$ cat src/rtl/fetch_unit.sv
// fetch_unit: PC/IR holder running the instruction-memory handshake in the fetch phase of a 4-phase sequencer
module fetch_unit #(
  parameter int ADDR_W = 8,
  parameter int DATA_W = 16,
  parameter logic [ADDR_W-1:0] RESET_PC = '0,
  parameter int TIMEOUT = 15,
  parameter logic [DATA_W-1:0] NOP_INSTR = '0
) (
  input  logic              clk,
  input  logic              reset,
  input  logic [1:0]        state,
  input  logic              branch_taken,
  input  logic [ADDR_W-1:0] branch_target,
  output logic              imem_req,
  output logic [ADDR_W-1:0] imem_addr,
  input  logic [DATA_W-1:0] imem_rdata,
  input  logic              imem_valid,
  output logic [ADDR_W-1:0] pc,
  output logic [DATA_W-1:0] instr,
  output logic              instr_valid,
  output logic              stall,
  output logic              fetch_fault
);
  typedef enum logic [1:0] {S_IDLE, S_WAIT, S_DONE} fsm_t;
  localparam logic [7:0] TO = 8'(TIMEOUT);
  fsm_t fsm, fsm_nx;
  logic [1:0] prev_state;
  logic boot;
  logic [7:0] cnt, cnt_nx;
  logic fetch, store, hit, expire;
  always_comb begin
    fetch = state == 2'd0 && prev_state != 2'd0;
    store = state == 2'd3 && prev_state != 2'd3;
    hit = imem_valid && (fetch || fsm == S_WAIT);
    expire = !fetch && fsm == S_WAIT && !imem_valid && cnt == TO;
    fsm_nx = fetch ? (imem_valid ? S_DONE : S_WAIT) :
             fsm == S_WAIT ? (hit || expire ? S_DONE : S_WAIT) :
             fsm == S_DONE && store ? S_IDLE : fsm;
    cnt_nx = fetch ? 8'd1 : fsm == S_WAIT ? cnt + 8'd1 : cnt;
  end
  // the boot store is the one the sequencer sits in straight out of reset
  always_ff @(posedge clk) begin
    if (!reset) begin
      fsm <= S_IDLE;
      prev_state <= 2'd3;
      boot <= 1'b1;
      cnt <= '0;
      pc <= RESET_PC;
      instr <= NOP_INSTR;
      instr_valid <= 1'b0;
      fetch_fault <= 1'b0;
    end else begin
      fsm <= fsm_nx;
      prev_state <= state;
      cnt <= cnt_nx;
      if (hit) instr <= imem_rdata;
      else if (expire) instr <= NOP_INSTR;
      if (hit || expire) instr_valid <= 1'b1;
      else if (fetch || store) instr_valid <= 1'b0;
      if (expire) fetch_fault <= 1'b1;
      if (state == 2'd3 && boot) boot <= 1'b0;
      else if (store) pc <= branch_taken ? branch_target : pc + ADDR_W'(1);
    end
  end
  assign imem_req = fetch && reset;
  assign imem_addr = pc;
  assign stall = fsm == S_WAIT;
endmodule

$ cat config.mk
export PLATFORM = ihp-sg13g2
export DESIGN_NAME = fetch_unit
export DESIGN_NICKNAME = d
export VERILOG_FILES = /design/src/rtl/fetch_unit.sv
export SDC_FILE = /design/constraint.sdc
export NUM_CORES = 1
export LEC_CHECK = 0
export BUFFER_PORTS_ARGS = -buffer_cell sg13g2_buf_2
export CAP_MARGIN = 20
export CORE_UTILIZATION = 25
export CTS_CLUSTER_SIZE = 4
export DETAILED_ROUTE_END_ITERATION = 8
export GPL_ROUTABILITY_DRIVEN = 0
export PLACE_DENSITY_LB_ADDON = 0.1
export SLEW_MARGIN = 40
export SYNTH_ARGS = -nofsm -noshare
export SYNTH_HDL_FRONTEND = slang
export SYNTH_SLANG_ARGS = --single-unit
$ cat constraint.sdc
create_clock -name clk -period 1.3 [get_ports clk]
set_input_delay 0.13 -clock clk [delete_from_list [all_inputs] [get_ports clk]]
set_output_delay 0.13 -clock clk [all_outputs]
set_load 0.05 [all_outputs]
Word-level counts from Yosys, hierarchy flattened
Index checks and enable logic that the tools add are counted.
{ "word_totals": {"output_inout_bits": 36, "wordCells": 52, "ff_bits": 39, "input_bits": 30} }
{ "classes": {"add_sub_neg": 2, "n_reduce_logical": 22, "n_eq_ne": 5, "n_bitwise": 2, "mux": 12} }
{ "op_table": {"columns": ["cell", "n"], "rows": [
  ["two-way mux 16 bit", 2],
  ["adder 8 x 1 -> 8 bit, second input constant", 2],
  ["two-way mux 2 bit", 5],
  ["logical AND 1 bit", 9],
  ["equality test 8 x 4 -> 1 bit, second input constant", 1],
  ["two-way mux 8 bit", 1],
  ["nonzero test 2 bit", 4],
  ["equality test 2 bit, second input constant", 2],
  ["two-way mux 1 bit", 4],
  ["logical OR 1 bit", 3],
  ["nonzero test 3 bit", 1],
  ["equality test 2 x 1 -> 1 bit, second input constant", 1],
  ["zero test 1 bit", 2],
  ["zero test 2 bit", 1],
  ["!= test 2 bit, second input constant", 1],
  ["NOT 1 bit", 2],
  ["AND reduction 2 bit", 1],
  ["OR reduction 2 bit", 1]
]} }

Depth between registers and ports, before layout
Gate-level depths: netlist (run 1).
{ "depth": {"depth_word": 10, "ltp_mapped": 7, "depth_no_buf": 5} }

Worst setup path after synthesis (run 1)
Ideal clock, no wire load.
{ "synth_timing": {"path_type": "reg-to-reg", "startpoint": "register pc[0] (netlist: imem_addr[0])", "endpoint": "register pc[5] (netlist: imem_addr[5])", "setup_ns": 0.126, "arrival_time_ns": 0.879, "stages_incl_launch_ff": 5, "period_less_slack_ns": 1.005, "n_path_buf": 0, "t_required_ns": 1.174, "setup_slack_ns": 0.295, "path_cell_list": "dfrbpq_1 > nand3_1 > nor4_1 > o21ai_1 > a21oi_1"} }
{ "synth_via": {"elab_chain_len": 2} }
{ "synth_rtl": {"columns": ["element", "line_no", "rtl"], "rows": [
  ["start, declared", "18", "output logic [ADDR_W-1:0] pc,"],
  ["start signal, assigned", "62", "else if (store) pc <= branch_taken ? branch_target : pc + ADDR_W'(1);"],
  ["adder 8 x 1 -> 8 bit", "62", null],
  ["two-way mux 8 bit", "62", null]
]} }
No other way between the ends.
A chain may end at the register's enable or synchronous reset.

Worst setup path after layout (run 1)
{ "layout_timing": {"startpoint": "register cnt[1]", "endpoint": "register instr_valid"} }
{ "layout_via": {"elab_chain_len": 4, "word_cells_on_any_way": 5, "cone_classes": "eq/ne (1); mux (1); reduce/logical (3)"} }
{ "layout_rtl": {"columns": ["element", "line_no", "rtl"], "rows": [
  ["start, declared", "29", "logic [7:0] cnt, cnt_nx;"],
  ["start signal, assigned", "55", "cnt <= cnt_nx;"],
  ["equality test 8 x 4 -> 1 bit (*)", "35", "expire = !fetch && fsm == S_WAIT && !imem_valid && cnt == TO;"],
  ["logical AND 1 bit (*)", "35", null],
  ["logical OR 1 bit (*)", "58", "if (hit || expire) instr_valid <= 1'b1;"],
  ["two-way mux 1 bit or nonzero test 2 bit (tied branches)", null, null],
  ["end signal, assigned", "50", "instr_valid <= 1'b0;"],
  ["end signal, assigned", "58", null],
  ["end signal, assigned", "59", "else if (fetch || store) instr_valid <= 1'b0;"],
  ["end, declared", "20", "output logic instr_valid,"]
]} }
Every way passes the cells marked *; elsewhere a longest branch is shown, timed or not.

==> metrics.cfg, run 1 <==
[status]
status = complete, no violations

[global_route]
grt_pass1_wl_um = 15000
antenna_found_initial = 0
gr-total-overflow = 0
grt_max_degree = 9
grt_use_total = 0.0505
grt_pass1_vias = 2327

[pwr]
peakVddDrop_mv = 3.30
power.share.clock = 0.213
p_int_w = 0.00202
combPwrFrac = 0.112
net-switching-power_w = 0.000494
powerDensity_nw_per_um2 = 500
p_leak_nw = 694
swShare = 0.196
power_frac_seq = 0.675

[critical_path]
endpoint_kind = register
cpPeakStageDelay_ns = 0.25
worst-path-buf-inv = 1
crit_slowest_cell = and4_1
worstPathRequired_ns = 1.39
arrival_ns = 1.22
cp_max_fo = 8
criticalPathCategory = register to register
path_cells = and4_1 -> nand2_2 -> buf_4 -> a21o_1 -> a221oi_1
startpoint_type = register
crit_family = simple AND/OR/NAND/NOR gates

[place]
port_buffers = 65
hpwl_um = 7320
dp.cells = 372
place_area_um2 = 4900
dp_slack_ns = 0.173

[floorplan]
num_rows = 33
die_area_um2 = 26600
io_pins = 66
start_util = 0.258
dieWidth_um = 163
taps = 0
die_y_um = 163
core-area_um2 = 15900

[clock_network]
clk_pin_slew_ns = 0.04
ctsRootBufferMaster = buf_4
cts_num_sinks = 39
numCtsBuffers = 9
cts_max_level = 3
cts-resized-gates = 0
cts_tree = built
clk_path_buf_depth = 2
cts_hold_buf = 0
postCtsSetupBuffers = 0
clk_latency_ns = 0.23

[sta]
slew_viol_final = 0
max_slew_margin = 0.864
fin_crit_sh = 0.872
worst_hold_slack_ns = 0.0863
timing.fmax_mhz = 882
hold_viol = 0
drv_fanout = 0
setup-tns-final_ns = 0
rsz0062_at_grt = no
worst_slew_pin_slew_ns = 0.341
layout_min_cycle_time_ns = 1.13
setup_violations = 0
setup_slack_ns = 0.166
finalClockSkew_ns = 0.00536

[detailed_routing]
metal3_length_um = 4420
wl_metal4_um = 58
wl_metal2_um = 4890
avgViaCountPerCell = 5.47
drt-wirelength-per-cell_um = 24.5
ant_nets = 0
drc = 0
drt_iter0_drc = 98
firstDrtPassIters = 4
drt-total-wl_um = 9370
dr_total_vias = 2089

[yosys]
yosysWarnings = 1
synth_area_per_cell_um2 = 15.2
synth_ff_type = dfrbpq_1
synth_cell_types = 34
syn_inst = 270
synthesis.area_um2 = 4100
ys_seq_elements = 39
ys_seq_area_frac = 0.466

[final_layout]
fin_cells = 382
drive_gt1_frac = 0.220
final_nets = 413
syn_to_final_growth_pct = 22.7
diodes = 0
final_area_um2 = 5040

[worst_hold_path]
hp-class = input port to register

[flow_run]
drv_cap = 0

## power groups by stage
stage                     Clock, W  Sequential, W  Combinational (W)
final                     0.000537        0.00170           0.000282
after global routing      0.000609        0.00170           0.000312
after CTS                 0.000567        0.00170           0.000285
after detailed placement         0        0.00172           0.000284
after global placement           0        0.00172           0.000284
after floorplan                  0        0.00177           0.000127
## layer usage
metal,share of wire,track usage,up-vias
Metal1,-,-,1153
Metal2,0.52,0.120,924
Metal4,0.0062,0,0
Metal5,0,0,-
Metal3,0.47,0.0852,12
## Yosys cell counts (4+ instances only)
cell type	number	share of area
nand2b_1	5	0.011
nand3_1	54	0.12
nor2_1	17	0.030
a21oi_1	12	0.027
buf_2	6	0.013
nand2_1	9	0.016
xor2_1	7	0.025
or2_1	4	0.0088
nand4_1	6	0.016
buf_1	14	0.025
inv_1	9	0.012
dfrbpq_1	39	0.47
and2_1	23	0.051
o21ai_1	30	0.066
a21o_1	4	0.012
## worst register-to-register path, stage delays in order, from the launching register on
cell and delay [ns]:
dfrbpq_1 0.22, and4_1 0.25, nand2_2 0.16, buf_4 0.14
a21o_1 0.11, a221oi_1 0.11
## path summary, 6_finish.rpt
| check | slack, ns | startpoint | cells after the start | to |
|---|---|---|---|---|
| setup / recovery | 0.17 | cnt[1] | 5 | instr_valid |
| hold / removal | 0.09 | state[1] | 2 | prev_state[1] |
| hold reg to reg | 0.30 | fetch_fault | 2 | fetch_fault |
| setup reg to reg | 0.17 | cnt[1] | 5 | instr_valid |
## logic make-up after synthesis
| group | after synthesis | synth area share |
|---|---|---|
| XOR/XNOR | 8 | 0.0283 |
| flip-flops | 39 | 0.466 |
| AND/OR/NAND/NOR | 134 | 0.300 |
| AO/OA/AOI/OAI | 53 | 0.127 |
| other | 1 | 0.00177 |
| buffers and inverters | 35 | 0.0769 |
## layout make-up
cell class,count,area [µm²]
multi-input combinational,195,1870
clock inverter,1,5.44
timing repair buffer,89,777
clock buffer,9,131
inverter,10,59.9
tie,39,283
fill,1111,10900
sequential,39,1910
## stage by stage
stage | power (W) | utilization
after detailed placement | 0.00200 | 0.308
after floorplan | 0.00190 | -
final | 0.00252 | 0.316
after CTS | 0.00255 | 0.316
after global routing | 0.00262 | 0.316
after global placement | 0.00200 | 0.308
## cell usage in the layout, fill, tap and decap left out, drive strengths merged
cell / Yosys / final
xor2: 7 / 7
or2: 4 / 4
nand3b: 2 / 2
a21oi: 13 / 13
inv: 10 / 11
a22oi: 3 / 3
dfrbpq: 39 / 39
buf: 25 / 98
or3: 1 / 1
nand4: 6 / 6
tiehi: 1 / 39
a221oi: 3 / 3
nand2b: 5 / 5
and3: 2 / 2
nor4: 3 / 3
xnor2: 1 / 1
a21o: 4 / 4
and2: 23 / 23
nand2: 10 / 10
nor3: 3 / 3
and4: 1 / 1
o21ai: 30 / 30
or4: 1 / 1
nor2: 18 / 18
nor2b: 1 / 1
nand3: 54 / 54
## state kept, by name (all words and copies together), names as in the netlist
signal       flops
boot             1
cnt              8
fetch_fault      1
fsm              2
imem_addr        8
instr           16
instr_valid      1
prev_state       2
Note: power is estimated with default switching activity, not from simulation.
==> run 2: changes to the inputs <==
--- a/config.mk
+++ b/config.mk
@@ -5,6 +5,7 @@
 export SDC_FILE = /design/constraint.sdc
 export NUM_CORES = 1
 export LEC_CHECK = 0
+export ABC_AREA = 1
 export BUFFER_PORTS_ARGS = -buffer_cell sg13g2_buf_2
 export CAP_MARGIN = 20
 export CORE_UTILIZATION = 25
@@ -12,6 +13,7 @@
 export DETAILED_ROUTE_END_ITERATION = 8
 export GPL_ROUTABILITY_DRIVEN = 0
 export PLACE_DENSITY_LB_ADDON = 0.1
+export RECOVER_POWER = 25
 export SLEW_MARGIN = 40
 export SYNTH_ARGS = -nofsm -noshare
 export SYNTH_HDL_FRONTEND = slang
==> run 2 against run 1 <==
Clock power decreased by 0.9%. Clock skew is 0.0021 ns lower. Worst hold slack worse by 0.0059 ns. Count of clock-buffer cells in the layout is the same. Fmax rose by 0.23%. Combinational power shrank 22%. Register-to-register slack hardly changed. Routed wire length shrank 21%. First-iteration DRC count decreased by 31%. Cell area is 12% lower. Final cell count down 10%.
==> metrics.cfg, run 2 <==
[status]
status = complete, no violations  ; unchanged

[pwr]
powerDensity_nw_per_um2 = 546  ; was 500 nW/µm²
p_leak_nw = 564  ; was 694 nW
peakVddDrop_mv = 3.54  ; was 3.30 mV
finalPower_w = 0.00243  ; was 0.00252 W

[clock_network]
ctsRootBufferMaster = buf_4  ; unchanged
cts_hold_buf = 0  ; unchanged
clk_path_buf_depth = 2  ; unchanged
numCtsBuffers = 9  ; unchanged
clk_latency_ns = 0.23  ; about the same
postCtsSetupBuffers = 0  ; unchanged
cts_num_sinks = 39  ; unchanged
cts_max_level = 3  ; unchanged
cts-resized-gates = 0  ; unchanged
cts_tree = built  ; unchanged
clk_pin_slew_ns = 0.04  ; about the same

[sta]
layout_min_cycle_time_ns = 1.13  ; about the same
hold_viol = 0  ; unchanged
setup-tns-final_ns = 0  ; unchanged
finalClockSkew_ns = 0.00326  ; was 0.00536 ns
setup_violations = 0  ; unchanged
rsz0062_at_grt = no  ; unchanged
slew_viol_final = 0  ; unchanged
timing.fmax_mhz = 884  ; was 882 MHz
worst_slew_pin_slew_ns = 0.282  ; was 0.341 ns
setup_slack_ns = 0.169  ; was 0.166 ns
worst_hold_slack_ns = 0.0804  ; was 0.0863 ns
fin_crit_sh = 0.870  ; was 0.872
drv_fanout = 0  ; unchanged
max_slew_margin = 0.887  ; was 0.864

[detailed_routing]
avgViaCountPerCell = 4.91  ; was 5.47
drt-total-wl_um = 7370  ; was 9370 µm
wl_metal4_um = 39  ; was 58 µm
firstDrtPassIters = 4  ; unchanged
drt_iter0_drc = 68  ; was 98
ant_nets = 0  ; unchanged
dr_total_vias = 1680  ; was 2089
metal3_length_um = 3440  ; was 4420 µm
wl_metal2_um = 3890  ; was 4890 µm
drt-wirelength-per-cell_um = 21.5  ; was 24.5 µm
drc = 0  ; unchanged

[yosys]
ys_seq_area_frac = 0.550  ; was 0.466
synthesis.area_um2 = 3470  ; was 4100 µm²
synth_area_leaders = dfrbpq_1 55%, a21oi_1 8.6%, nand2_1 8.6%, nand3_1 5.7%, inv_1 3.0%  ; was dfrbpq_1 47%, nand3_1 12%, o21ai_1 6.6%, and2_1 5.1%, nor2_1 3.0%
synth_cell_types = 27  ; was 34
yosysMostFrequentCell = nand2_1  ; was nand3_1
synthTopCellsByCount = 41 x nand2_1, 39 x dfrbpq_1, 33 x a21oi_1  ; was 54 x nand3_1, 39 x dfrbpq_1, 30 x o21ai_1
ys_seq_elements = 39  ; unchanged
yosysWarnings = 1  ; unchanged
syn_inst = 225  ; was 270
synth_ff_type = dfrbpq_1  ; unchanged
synth_area_per_cell_um2 = 15.4  ; was 15.2 µm²
synth_top_area_cell = dfrbpq_1  ; unchanged
yosys.area.top_type_share = 0.550  ; was 0.466

[critical_path]
criticalPathCategory = register to register  ; unchanged
cp-startpoint = imem_addr[2]  ; was cnt[1]
crit_slowest_cell = nor3_1  ; was and4_1
arrival_ns = 1.24  ; was 1.22 ns
endpoint_kind = register  ; unchanged
timing.rr.start = imem_addr[2]  ; was cnt[1]
reg2reg_slack_ns = 0.17  ; about the same
worstPathRequired_ns = 1.41  ; was 1.39 ns
r2r_cells = 7  ; was 5
startpoint_type = register  ; unchanged
reg2reg_to = imem_addr[7]  ; was instr_valid
cp_max_fo = 5  ; was 8
cpPeakStageDelay_ns = 0.26  ; was 0.25 ns
path_cells = nand3_1 -> nor3_1 -> nand3_1 -> nand2_1 -> nand2_1 -> nand2b_1 -> nor2b_1  ; was and4_1 -> nand2_2 -> buf_4 -> a21o_1 -> a221oi_1
crit_end = imem_addr[7]  ; was instr_valid

[final_layout]
syn_to_final_growth_pct = 28.3  ; was 22.7%
regMostFlops = instr  ; unchanged
mostFrequentLayoutCells = 53 x buf_2, 41 x nand2_1, 39 x dfrbpq_1, 39 x tiehi, 33 x a21oi_1  ; was 68 x buf_2, 54 x nand3_1, 39 x dfrbpq_1, 39 x tiehi, 30 x o21ai_1
final_common_cell = buf_2  ; unchanged
largest_reg_flops = 16  ; unchanged
final_nets = 373  ; was 413
drive_gt1_frac = 0.202  ; was 0.220
diodes = 0  ; unchanged
final_area_um2 = 4450  ; was 5040 µm²
nFillCells = 918  ; was 1111

[floorplan]
die_y_um = 153  ; was 163 µm
die_area_um2 = 23400  ; was 26600 µm²
taps = 0  ; unchanged
core-area_um2 = 13300  ; was 15900 µm²
start_util = 0.260  ; was 0.258
num_rows = 30  ; was 33
dieWidth_um = 153  ; was 163 µm
io_pins = 66  ; unchanged

[global_route]
grt_max_degree = 9  ; unchanged
grt_use_total = 0.0452  ; was 0.0505
antenna_found_initial = 0  ; unchanged
grt_pass1_vias = 1873  ; was 2327
gr-total-overflow = 0  ; unchanged
grt_pass1_wl_um = 11700  ; was 15000 µm

[place]
hpwl_um = 5930  ; was 7320 µm
port_buffers = 65  ; unchanged
dp_slack_ns = 0.100  ; was 0.173 ns
place_area_um2 = 4350  ; was 4900 µm²

[flow_run]
drv_cap = 0  ; unchanged

[worst_hold_path]
hp-class = input port to register  ; unchanged

-- run 2: kinds of logic after synthesis --
kind of cell	after synthesis	synth area share
AO/OA/AOI/OAI	45	0.123
XOR/XNOR	1	0.00418
buffers and inverters	36	0.0742
flip-flops	39	0.550
other	1	0.00209
AND/OR/NAND/NOR	103	0.247
-- run 2: worst min path at each step --
stage / depth (start not counted) / endpoint / from
final: 3 / instr[0] / imem_rdata[0]
after global routing: 3 / instr[0] / imem_rdata[0]
after CTS: 2 / prev_state[1] / state[1]
after detailed placement: 2 / cnt[1] / cnt[1]
after global placement: 2 / cnt[1] / cnt[1]
after floorplan: 1 / prev_state[0] / reset
-- run 2: layout make-up --
cell class,count,area (µm²),area share
multi-input cells,149,1300,0.291
clock inverters,1,5.44,0.00122
clock buffers,9,131,0.0293
flip-flops and latches,39,1910,0.429
repair buffers,84,706,0.158
tie cells,39,283,0.0635
inverters,21,122,0.0273
-- run 2: stage by stage --
| stage | utilization | std cells |
|---|---|---|
| after CTS | 0.336 | 342 |
| after global routing | 0.334 | 342 |
| final | 0.334 | 342 |
| after global placement | 0.326 | 332 |
| after detailed placement | 0.326 | 332 |
| after floorplan | - | 263 |
-- run 2: critical path: cells and delay by family (launching register included) --
family,cells,cell delay (ns)
and+or+nand+nor,7,0.79
DFF,1,0.23
-- run 2: metal layers --
| layer | up-vias | global-route usage | part of all wire |
|---|---|---|---|
| Metal5 | - | 0 | 0 |
| Metal4 | 0 | 0 | 0.0053 |
| Metal3 | 10 | 0.0779 | 0.47 |
| Metal2 | 703 | 0.106 | 0.53 |
| Metal1 | 967 | - | - |
-- run 2: where the power goes --
group | switching (W) | internal [W]
clock | 0.000276 | 0.000256
combinational | 0.000148 | 0.0000717
sequential | 0.0000154 | 0.00166
==> run 3: changes to the inputs <==
--- a/config.mk
+++ b/config.mk
@@ -7,7 +7,9 @@
 export LEC_CHECK = 0
 export ABC_AREA = 1
 export BUFFER_PORTS_ARGS = -buffer_cell sg13g2_buf_2
-export CAP_MARGIN = 20
+export CELL_PAD_IN_SITES_DETAIL_PLACEMENT = 0
+export CELL_PAD_IN_SITES_GLOBAL_PLACEMENT = 1
+export CORE_ASPECT_RATIO = 0.9
 export CORE_UTILIZATION = 25
 export CTS_CLUSTER_SIZE = 4
 export DETAILED_ROUTE_END_ITERATION = 8
==> run 3 against run 2 <==
Cell area about the same. Power about the same. Die area about the same. Critical path type unchanged. Highest routed layer unchanged.
==> metrics.cfg, run 3 (same netlist as run 2, synthesis figures left out) <==
[status]
status = complete, no violations  ; unchanged

[critical_path]
reg2reg_to = imem_addr[7]  ; unchanged
cp_max_fo = 5  ; unchanged
worstPathRequired_ns = 1.41  ; about the same
timing.rr.start = imem_addr[1]  ; was imem_addr[2]
startpoint_type = register  ; unchanged
reg2reg_slack_ns = 0.15  ; was 0.17 ns
r2r_cells = 7  ; unchanged
endpoint_kind = register  ; unchanged
arrival_ns = 1.26  ; was 1.24 ns
criticalPathCategory = register to register  ; unchanged

[clock_network]
cts_hold_buf = 0  ; unchanged
postCtsSetupBuffers = 0  ; unchanged
clk_path_buf_depth = 2  ; unchanged
cts-resized-gates = 0  ; unchanged
clk_pin_slew_ns = 0.04  ; about the same
cts_max_level = 3  ; unchanged
cts_tree = built  ; unchanged
clk_latency_ns = 0.23  ; about the same
ctsRootBufferMaster = buf_4  ; unchanged
numCtsBuffers = 9  ; unchanged
cts_num_sinks = 39  ; unchanged

[sta]
slew_viol_final = 0  ; unchanged
layout_min_cycle_time_ns = 1.15  ; was 1.13 ns
worst_slew_pin_slew_ns = 0.283  ; was 0.282 ns
rsz0062_at_grt = no  ; unchanged
drv_fanout = 0  ; unchanged
hold_viol = 0  ; unchanged
max_slew_margin = 0.887  ; about the same
finalClockSkew_ns = 0.00386  ; was 0.00326 ns
timing.fmax_mhz = 866  ; was 884 MHz
fin_crit_sh = 0.888  ; was 0.870
setup_violations = 0  ; unchanged
setup-tns-final_ns = 0  ; unchanged

[pwr]
power_frac_seq = 0.690  ; was 0.691
swShare = 0.181  ; about the same
p_int_w = 0.00199  ; about the same
power.share.clock = 0.219  ; about the same
net-switching-power_w = 0.000440  ; was 0.000439 W
peakVddDrop_mv = 5.18  ; was 3.54 mV
powerDensity_nw_per_um2 = 547  ; was 546 nW/µm²
combPwrFrac = 0.091  ; was 0.090
p_leak_nw = 576  ; was 564 nW

[floorplan]
num_rows = 29  ; was 30
io_pins = 66  ; unchanged
die_y_um = 147  ; was 153 µm
dieWidth_um = 159  ; was 153 µm
start_util = 0.256  ; was 0.260
core-area_um2 = 13600  ; was 13300 µm²
die_area_um2 = 23400  ; about the same
taps = 0  ; unchanged

[detailed_routing]
dr_total_vias = 1684  ; was 1680
drc = 0  ; unchanged
wl_metal2_um = 4040  ; was 3890 µm
metal3_length_um = 3520  ; was 3440 µm
ant_nets = 0  ; unchanged
firstDrtPassIters = 4  ; unchanged
avgViaCountPerCell = 4.98  ; was 4.91
drt_iter0_drc = 64  ; was 68
drt-total-wl_um = 7580  ; was 7370 µm
wl_metal4_um = 12  ; was 39 µm
drt-wirelength-per-cell_um = 22.4  ; was 21.5 µm

[final_layout]
fin_cells = 338  ; was 342
nFillCells = 949  ; was 918
largest_reg_flops = 16  ; unchanged
final_nets = 369  ; was 373
syn_to_final_growth_pct = 28.2  ; was 28.3%
drive_gt1_frac = 0.207  ; was 0.202
diodes = 0  ; unchanged
regMostFlops = instr  ; unchanged
final_common_cell = buf_2  ; unchanged
mostFrequentLayoutCells = 51 x buf_2, 41 x nand2_1, 39 x dfrbpq_1, 39 x tiehi, 33 x a21oi_1  ; was 53 x buf_2, 41 x nand2_1, 39 x dfrbpq_1, 39 x tiehi, 33 x a21oi_1

[worst_hold_path]
hp-class = input port to register  ; unchanged
holdPathEnd = instr[6]  ; was instr[0]
hold_depth = 3  ; unchanged
hold_start = imem_rdata[6]  ; was imem_rdata[0]

[global_route]
gr-total-overflow = 0  ; unchanged
grt_use_total = 0.0467  ; was 0.0452
grt_pass1_wl_um = 12100  ; was 11700 µm
antenna_found_initial = 0  ; unchanged
grt_max_degree = 9  ; unchanged
grt_pass1_vias = 1917  ; was 1873

[place]
port_buffers = 65  ; unchanged
dp.cells = 328  ; was 332
hpwl_um = 6150  ; was 5930 µm

[flow_run]
drv_cap = 0  ; unchanged

## run 3: layer usage
metal	vias up	share of wire	track usage
Metal5	-	0	0
Metal4	0	0.0016	0
Metal3	6	0.47	0.0803
Metal2	718	0.53	0.110
Metal1	960	-	-
## run 3: cell type report
type	instances	area, µm²	area share
Clock buffer	9	131	0.0293
Sequential cell	39	1910	0.429
Tie cell	39	283	0.0636
Clock inverter	1	5.44	0.00122
Multi-Input combinational cell	149	1300	0.291
Inverter	21	122	0.0273
Timing Repair Buffer	80	704	0.158
## run 3: critical path, stage by stage, from the launching register on
cell	delay (ns)
dfrbpq_1	0.24
nand3_1	0.14
nor3_1	0.26
nand3_1	0.13
nand2_1	0.06
nand2_1	0.08
nand2b_1	0.05
nor2b_1	0.08
## run 3: metrics by stage
| stage | cell area, µm² | worst slack [ns] | total power [W] | hold WS, ns | util |
|---|---|---|---|---|---|
| 2_1_floorplan | 3750 | 0.194 | 0.00184 | 0.203 | - |
| 3_3_place_gp | 4350 | 0.161 | 0.00193 | 0.291 | 0.320 |
| 3_5_place_dp | 4350 | 0.135 | 0.00193 | 0.296 | 0.320 |
| 4_1_cts | 4480 | 0.122 | 0.00247 | 0.0592 | 0.330 |
| 5_1_grt | 4450 | 0.00467 | 0.00254 | 0.0494 | 0.328 |
| 6_report | 4450 | 0.146 | 0.00243 | 0.0760 | 0.328 |
## run 3: how the worst max path moves through the flow
stage,from,endpoint,slack [ns],cells after the start
floorplan,imem_addr[2],imem_addr[7],0.19,7
global placement,imem_addr[1],imem_addr[7],0.16,7
detailed placement,imem_addr[2],imem_addr[7],0.14,7
CTS,imem_addr[2],imem_addr[7],0.12,7
global route,imem_addr[1],imem_addr[7],0.005,7
finish,imem_addr[1],imem_addr[7],0.15,7
## run 3: power groups by stage
stage	registers [W]	logic [W]	clock network [W]
2_1_floorplan	0.00174	0.0000987	0
3_3_place_gp	0.00170	0.000229	0
3_5_place_dp	0.00170	0.000228	0
4_1_cts	0.00168	0.000228	0.000558
5_1_grt	0.00168	0.000246	0.000608
6_report	0.00168	0.000220	0.000533
